File: config.mk
export PLATFORM = ihp-sg13g2
export DESIGN_NAME = cache_miss_handler_flat
export DESIGN_NICKNAME = d
export VERILOG_FILES = /design/src/rtl/cache_miss_handler_if.sv /design/src/rtl/cache_miss_handler.sv /design/src/flat_wrapper.sv
export SDC_FILE = /design/constraint.sdc
export NUM_CORES = 1
export LEC_CHECK = 0
export ABC_AREA = 0
export ABC_CLOCK_PERIOD_IN_PS = 1550
export BUFFER_PORTS_ARGS = -buffer_cell sg13g2_buf_2
export CAP_MARGIN = 20
export CORE_MARGIN = 18
export CORE_UTILIZATION = 45
export CTS_BUF_LIST = sg13g2_buf_2 sg13g2_buf_4 sg13g2_buf_8
export CTS_CLUSTER_DIAMETER = 80
export DETAILED_ROUTE_END_ITERATION = 7
export HOLD_SLACK_MARGIN = 0.03
export PLACE_DENSITY_LB_ADDON = 0.1
export SKIP_LAST_GASP = 1
export SYNTH_ARGS = -nofsm -noshare
export SYNTH_HDL_FRONTEND = slang
export SYNTH_SLANG_ARGS = --single-unit
export TNS_END_PERCENT = 1
File: constraint.sdc
create_clock -name clk -period 1.55 [get_ports clk]
set_clock_uncertainty 0.1 [all_clocks]
set_input_delay 0.31 -clock clk [delete_from_list [all_inputs] [get_ports clk]]
set_output_delay 0.31 -clock clk [all_outputs]
set_load 0.02 [all_outputs]
File: src/rtl/cache_miss_handler_if.sv
// Bundles the CPU request/response, cache lookup/fill and memory fetch signals
// of the cache miss handler. The handler connects through the master modport.
interface cache_miss_handler_if #(
    parameter int CNT_W = 16
);
    logic             cpu_valid;
    logic [31:0]      cpu_addr;
    logic             cpu_ready;

    logic             resp_valid;
    logic             resp_hit;
    logic             resp_err;
    logic [31:0]      resp_addr;

    logic [31:0]      c_addr;
    logic             c_we;
    logic             c_oe;
    logic             c_found;

    logic             mem_req;
    logic [31:0]      mem_addr;
    logic             mem_ack;

    logic [CNT_W-1:0] hit_count;
    logic [CNT_W-1:0] miss_count;

    modport master (
        input  cpu_valid, cpu_addr, c_found, mem_ack,
        output cpu_ready, resp_valid, resp_hit, resp_err, resp_addr,
        output c_addr, c_we, c_oe, mem_req, mem_addr, hit_count, miss_count
    );

    modport slave (
        output cpu_valid, cpu_addr, c_found, mem_ack,
        input  cpu_ready, resp_valid, resp_hit, resp_err, resp_addr,
        input  c_addr, c_we, c_oe, mem_req, mem_addr, hit_count, miss_count
    );
endinterface

File: src/rtl/cache_miss_handler.sv
// Sequences one CPU request at a time through tag lookup, memory fetch on miss,
// cache fill and response, keeping saturating hit/miss statistics.
module cache_miss_handler #(
    parameter int TIMEOUT = 255,
    parameter int CNT_W   = 16
) (
    input  logic                  clk,
    input  logic                  rst,
    cache_miss_handler_if.master  bus
);
    typedef enum logic [2:0] {
        S_IDLE,
        S_LOOKUP,
        S_MISS_REQ,
        S_FILL,
        S_RESP
    } state_t;

    localparam logic [15:0] TMO_LAST = 16'(TIMEOUT - 1);

    state_t           state_q, state_d;
    logic [31:0]      addr_q, addr_d;
    logic             hit_q, hit_d;
    logic             err_q, err_d;
    logic [15:0]      tmr_q, tmr_d;
    logic [CNT_W-1:0] hit_cnt_q, hit_cnt_d;
    logic [CNT_W-1:0] miss_cnt_q, miss_cnt_d;

    function automatic logic [CNT_W-1:0] sat_inc(input logic [CNT_W-1:0] v);
        return (&v) ? v : v + 1'b1;
    endfunction

    always_ff @(posedge clk) begin
        if (rst) begin
            state_q    <= S_IDLE;
            addr_q     <= '0;
            hit_q      <= 1'b0;
            err_q      <= 1'b0;
            tmr_q      <= '0;
            hit_cnt_q  <= '0;
            miss_cnt_q <= '0;
        end else begin
            state_q    <= state_d;
            addr_q     <= addr_d;
            hit_q      <= hit_d;
            err_q      <= err_d;
            tmr_q      <= tmr_d;
            hit_cnt_q  <= hit_cnt_d;
            miss_cnt_q <= miss_cnt_d;
        end
    end

    always_comb begin
        state_d    = state_q;
        addr_d     = addr_q;
        hit_d      = hit_q;
        err_d      = err_q;
        tmr_d      = tmr_q;
        hit_cnt_d  = hit_cnt_q;
        miss_cnt_d = miss_cnt_q;
        case (state_q)
            S_IDLE: begin
                if (bus.cpu_valid) begin
                    addr_d  = bus.cpu_addr;
                    hit_d   = 1'b0;
                    err_d   = 1'b0;
                    state_d = S_LOOKUP;
                end
            end
            S_LOOKUP: begin
                if (bus.c_found) begin
                    hit_cnt_d = sat_inc(hit_cnt_q);
                    hit_d     = 1'b1;
                    state_d   = S_RESP;
                end else begin
                    miss_cnt_d = sat_inc(miss_cnt_q);
                    tmr_d      = '0;
                    state_d    = S_MISS_REQ;
                end
            end
            S_MISS_REQ: begin
                // An ack on the expiry edge still counts as a successful fetch.
                if (bus.mem_ack) begin
                    state_d = S_FILL;
                end else if (tmr_q == TMO_LAST) begin
                    err_d   = 1'b1;
                    state_d = S_RESP;
                end else begin
                    tmr_d = tmr_q + 16'd1;
                end
            end
            S_FILL: state_d = S_RESP;
            S_RESP: state_d = S_IDLE;
            default: state_d = S_IDLE;
        endcase
    end

    // Every output decodes from registered state, so none is combinational on inputs.
    assign bus.cpu_ready  = (state_q == S_IDLE);
    assign bus.resp_valid = (state_q == S_RESP);
    assign bus.resp_hit   = hit_q;
    assign bus.resp_err   = err_q;
    assign bus.resp_addr  = addr_q;
    assign bus.c_addr     = addr_q;
    assign bus.c_oe       = (state_q == S_LOOKUP);
    assign bus.c_we       = (state_q == S_FILL);
    assign bus.mem_req    = (state_q == S_MISS_REQ);
    assign bus.mem_addr   = addr_q;
    assign bus.hit_count  = hit_cnt_q;
    assign bus.miss_count = miss_cnt_q;

endmodule
File: src/flat_wrapper.sv
// flat-port wrapper written by rule: the top's interface ports become plain ports
module cache_miss_handler_flat 
#(
    parameter int TIMEOUT = 255,
    parameter int CNT_W   = 16
)
  (clk, rst, bus_cpu_valid, bus_cpu_addr, bus_c_found, bus_mem_ack, bus_cpu_ready, bus_resp_valid, bus_resp_hit, bus_resp_err, bus_resp_addr, bus_c_addr, bus_c_we, bus_c_oe, bus_mem_req, bus_mem_addr, bus_hit_count, bus_miss_count);
  cache_miss_handler_if #(.CNT_W(CNT_W)) bus_i ();
  input  logic clk;
  input  logic rst;
  input wire logic [$bits(bus_i.cpu_valid)-1:0] bus_cpu_valid;
  input wire logic [$bits(bus_i.cpu_addr)-1:0] bus_cpu_addr;
  input wire logic [$bits(bus_i.c_found)-1:0] bus_c_found;
  input wire logic [$bits(bus_i.mem_ack)-1:0] bus_mem_ack;
  output wire logic [$bits(bus_i.cpu_ready)-1:0] bus_cpu_ready;
  output wire logic [$bits(bus_i.resp_valid)-1:0] bus_resp_valid;
  output wire logic [$bits(bus_i.resp_hit)-1:0] bus_resp_hit;
  output wire logic [$bits(bus_i.resp_err)-1:0] bus_resp_err;
  output wire logic [$bits(bus_i.resp_addr)-1:0] bus_resp_addr;
  output wire logic [$bits(bus_i.c_addr)-1:0] bus_c_addr;
  output wire logic [$bits(bus_i.c_we)-1:0] bus_c_we;
  output wire logic [$bits(bus_i.c_oe)-1:0] bus_c_oe;
  output wire logic [$bits(bus_i.mem_req)-1:0] bus_mem_req;
  output wire logic [$bits(bus_i.mem_addr)-1:0] bus_mem_addr;
  output wire logic [$bits(bus_i.hit_count)-1:0] bus_hit_count;
  output wire logic [$bits(bus_i.miss_count)-1:0] bus_miss_count;
  assign bus_i.cpu_valid = bus_cpu_valid;
  assign bus_i.cpu_addr = bus_cpu_addr;
  assign bus_i.c_found = bus_c_found;
  assign bus_i.mem_ack = bus_mem_ack;
  assign bus_cpu_ready = bus_i.cpu_ready;
  assign bus_resp_valid = bus_i.resp_valid;
  assign bus_resp_hit = bus_i.resp_hit;
  assign bus_resp_err = bus_i.resp_err;
  assign bus_resp_addr = bus_i.resp_addr;
  assign bus_c_addr = bus_i.c_addr;
  assign bus_c_we = bus_i.c_we;
  assign bus_c_oe = bus_i.c_oe;
  assign bus_mem_req = bus_i.mem_req;
  assign bus_mem_addr = bus_i.mem_addr;
  assign bus_hit_count = bus_i.hit_count;
  assign bus_miss_count = bus_i.miss_count;
  cache_miss_handler #(.TIMEOUT(TIMEOUT), .CNT_W(CNT_W)) u_core (.clk(clk), .rst(rst), .bus(bus_i));
endmodule
After elaboration in Yosys (flattened, before gate mapping)
Index checks and enable logic that the tools add are counted.
- flip-flop bits (word level): 85
- word-level logic and storage cells: 53
- input port bits: 37
- reduce and logical (&&, ||, !) cells: 13
- bitwise logic cells: 3
- mux-type cells: 15
- equality and inequality tests: 12
- $add $sub $neg: 3
- operator list (cell ; count):
    16-bit by 1-bit adder with 16-bit output (second input constant) ; 3
    16-bit 2-to-1 mux ; 3
    16-bit case mux with 2 select lines ; 1
    16-bit AND reduction ; 2
    16-bit by 8-bit == test with 1-bit output (second input constant) ; 1
    3-bit 2-to-1 mux ; 4
    3-bit case mux with 4 select lines ; 1
    2-bit != test (second input constant) ; 5
    3-bit AND reduction ; 3
    4-bit AND reduction ; 2
    3-bit by 2-bit == test with 1-bit output (second input constant) ; 2
    2-bit nonzero test ; 3
    1-bit 2-to-1 mux ; 4
    1-bit case mux with 2 select lines ; 2
    2-bit AND reduction ; 2
    3-bit by 1-bit == test with 1-bit output (second input constant) ; 1
    3-bit == test (second input constant) ; 1
    3-bit logical NOT ; 1
    3-bit by 2-bit != test with 1-bit output (second input constant) ; 1
    1-bit NOT ; 3
    2-bit by 1-bit != test with 1-bit output (second input constant) ; 1

Longest topological paths before layout
- word-level depth: 4
- gate-level depth with buffers: 8

Worst setup path before layout
OpenSTA, ideal clock, no wires.
- path kind: register -> register
- start point: reg u_core.hit_cnt_q[1] (netlist: u_core.bus.hit_count[1])
- end point: reg u_core.hit_cnt_q[14] (netlist: u_core.bus.hit_count[14])
- library setup time: 138 ps
- path buffers: 1
- data arrival time: 1087 ps
- setup slack: 225 ps
- required time: 1312 ps
- stages on the path, launching flop included: 6
- path through: dfrbpq_1 -> buf_16 -> nand4_1 -> nor4_2 -> nand3_1 -> a221oi_1
- longest elaborated chain between the ends: 3
- elaborated cells between the ends (all ways): 4
- ends and longest elaborated chain (element ; line ; text):
    from (decl) ; cache_miss_handler.sv:26 ; logic [CNT_W-1:0] hit_cnt_q, hit_cnt_d;
    from (signal assigned) ; cache_miss_handler.sv:48 ; hit_cnt_q <= hit_cnt_d;
    parallel branches: the longest is 3 deep, another holds 16-bit by 1-bit adder with 16-bit output ; - ;
Parallel ways; which one is timed is not known.
A chain may end at the register's enable or synchronous reset.

Final worst setup path
- start point: reg u_core.state_q[2]
- end point: out bus_c_oe
- longest elaborated chain between the ends: 1
- ends and longest elaborated chain (element ; line ; text):
    from (decl) ; cache_miss_handler.sv:21 ; state_t state_q, state_d;
    from (signal assigned) ; cache_miss_handler.sv:43 ; state_q <= state_d;
    3-bit by 1-bit == test with 1-bit output ; cache_miss_handler.sv:105 ; assign bus.c_oe = (state_q == S_LOOKUP);
    to (decl) ; flat_wrapper.sv:22 ; output wire logic [$bits(bus_i.c_oe)-1:0] bus_c_oe;
Every way passes these cells.

==> results.json <==
{
  "yosysTopAreaCell": "dfrbpq_1",
  "cp.required_ps": 1140,
  "drv_fanout": 1,
  "p_sw_frac": 0.197,
  "finalSetupTns_ps": 0,
  "setup_viol": 0,
  "post-route-min-period_ps": 1450,
  "coreArea_um2": 18800,
  "synth_area_um2": 8690,
  "peakVddDrop_mv": 9.05,
  "relSlewSlack": 0.875,
  "clock_latency_ps": 340,
  "fin_total_pwr_mw": 5.12,
  "comb_power_share": 0.123,
  "synth_top_area_frac": 0.479,
  "hold_path_class": "primary input to flop",
  "grt_pass1_vias": 4535,
  "synth_top_flop_cell": "dfrbpq_1",
  "total_leakage_power_nw": 526,
  "metal2_usage": 0.222,
  "taps": 0,
  "metal4_usage": 0.00133,
  "drt_first_pass_iters": 4,
  "diodes": 0,
  "path_class": "flop to output pin",
  "ys_ff_latch": 85,
  "wl_per_cell_um": 23.2,
  "hpwl_um": 15300,
  "fin_nets": 872,
  "root_buffer": "buf_4",
  "grt_setup_unrepaired": "false",
  "clk_pin_slew_worst_paths_ps": 30,
  "synthTopCellsByArea": "dfrbpq_1 (48%), buf_1 (7.4%), nand2_1 (7.1%)",
  "finalMaxSlewViolations": 0,
  "routabilityCongestion": 0.602,
  "clock-sinks": 85,
  "status": "complete, but fails checks",
  "io_pins": 172,
  "syn2layout_area_growth_pct": 30.0,
  "hold_violations": 0,
  "critPathCaptureType": "output pin",
  "yosysWarnings": 1,
  "wl_um": 19600,
  "hold_ws_ps": 51.4,
  "htree_levels": 4,
  "grt_remaining_overflow": 0,
  "drv_cap": 0,
  "rows": 36,
  "startpoint_type": "flop",
  "failed_checks": "fanout limit",
  "cp.arrival_ps": 1040,
  "antenna_found_initial": 0,
  "use_metal3": 0.133,
  "port-buffer-count": 171,
  "syn_inst": 586,
  "crit_fanout": 7,
  "grt_max_degree": 17,
  "pwr_density_cell_nw_per_um2": 454,
  "tightest_slew_ps": 313,
  "seq_area_frac_synth": 0.479,
  "pwr-share-clk": 0.268,
  "chipWidth_um": 175,
  "cts_buffers": 17,
  "ys_types": 30,
  "power_frac_seq": 0.608,
  "p_switching_mw": 1.01,
  "cts_tree": "done",
  "top_usage_layer": "Metal2",
  "viasPerCell": 5.39,
  "die_y_um": 175,
  "clockBufferDepth": 2,
  "drt-initial-drc-count": 296,
  "die_area_um2": 30600,
  "drive_above_1_share": 0.233,
  "grt_usage": 0.0865,
  "p_int_mw": 4.11,
  "dr_total_vias": 4550,
  "synth_area_per_cell_um2": 14.8,
  "initial_core_util": 0.462,
  "clock.fmax_mhz": 690,
  "grt_first_pass_wirelength_um": 30600,
  "final.period_utilization": 0.936,
  "postRouteAntennaNets": 0,
  "drc": 0
}
critical path, stage by stage, from the launching register on:
cell and delay (ps):
dfrbpq_1 240, nand2b_2 160, buf_1 90, nor2_1 90, buf_2 130
path summary, 6_finish.rpt:
kind / from / to / slack (ps) / depth (start not counted)
worst min register to register: u_core.bus.resp_err / u_core.bus.resp_err / 190 / 2
worst min-delay path: bus_cpu_addr[24] / u_core.bus.c_addr[24] / 50 / 3
worst max register to register: u_core.state_q[2] / u_core.bus.hit_count[14] / 130 / 7
worst max-delay path: u_core.state_q[2] / bus_c_oe / 100 / 4
cells by family after synthesis:
logic type | Yosys count | synth area share
muxes | 19 | 0.0397
DFF | 85 | 0.479
xor gates and xnor gates | 1 | 0.00167
buffers and inverters | 125 | 0.109
AOI/OAI and AO/OA | 82 | 0.0904
other | 1 | 0.000835
and+or+nand+nor | 273 | 0.279
stage by stage:
step	instances	setup WS (ps)	area (µm²)	util
6_report	844	99.8	11300	0.600
4_1_cts	834	77.2	11100	0.591
2_1_floorplan	670	225	9300	-
3_3_place_gp	787	160	10400	0.552
5_1_grt	844	4.44	11300	0.600
3_5_place_dp	787	105	10400	0.552
area by class of cell:
type                    instances  area (µm²)
tie cells                      85         617
fillers                      1038        7520
flip-flops and latches         85        4170
inverters                      22         120
clock inverters                11        59.9
multi-input cells             375        3570
repair buffers                249        2370
clock buffers                  17         392
sequential cells by signal, indices dropped and copies added, names as in the netlist:
register / count
u_core.state_q: 3
u_core.bus.resp_err: 1
u_core.bus.c_addr: 32
u_core.tmr_q: 16
u_core.bus.miss_count: 16
u_core.bus.hit_count: 16
u_core.bus.resp_hit: 1
power groups by stage:
stage                     logic (mW)  registers (mW)  clock network, mW
after floorplan                0.355            3.17                  0
after global placement         0.575            3.14                  0
after detailed placement       0.580            3.15                  0
after CTS                      0.611            3.11               1.42
after global routing           0.690            3.12               1.50
final                          0.631            3.12               1.38
metal layers:
layer   wire (µm)  part of all wire
Metal5          0                 0
Metal4        576             0.029
Metal3       8860              0.45
Metal2      10100              0.52
synth_stat cells, types with 2 or more instances:
library cell  number
buf_1             88
nor3_1            27
nand3b_1           2
and2_1            15
nor4_2             2
nand2_1           85
nor4_1            18
or2_1              4
nor2_1            45
mux2_1            19
dfrbpq_1          85
or3_1              6
and3_1             4
nand4_1           17
and4_1             8
o21ai_1           18
inv_1             22
nor2b_1           13
a221oi_1           7
nand2b_1           7
a21oi_1           56
buf_2             12
nand3_1           19
cell usage in the layout, fill, tap and decap left out, types with 26 or more instances in the layout:
| cell | count |
|---|---|
| dlygate4sd3_1 | 26 |
| dfrbpq_1 | 84 |
| buf_2 | 175 |
| nor3_1 | 27 |
| nor2_1 | 45 |
| nand2_1 | 85 |
| tiehi | 85 |
| inv_1 | 33 |
| a21oi_1 | 56 |
| buf_1 | 47 |
timing repair:
action                                 CTS  global route
setup endpoints to repair                1             5
hold buffers                            16            10
gates resized for setup                  0             2
gates cloned                             0             0
setup buffers                            3             0
endpoints found under the hold margin   16            10
No activity file was read; power rests on OpenSTA's default activity.
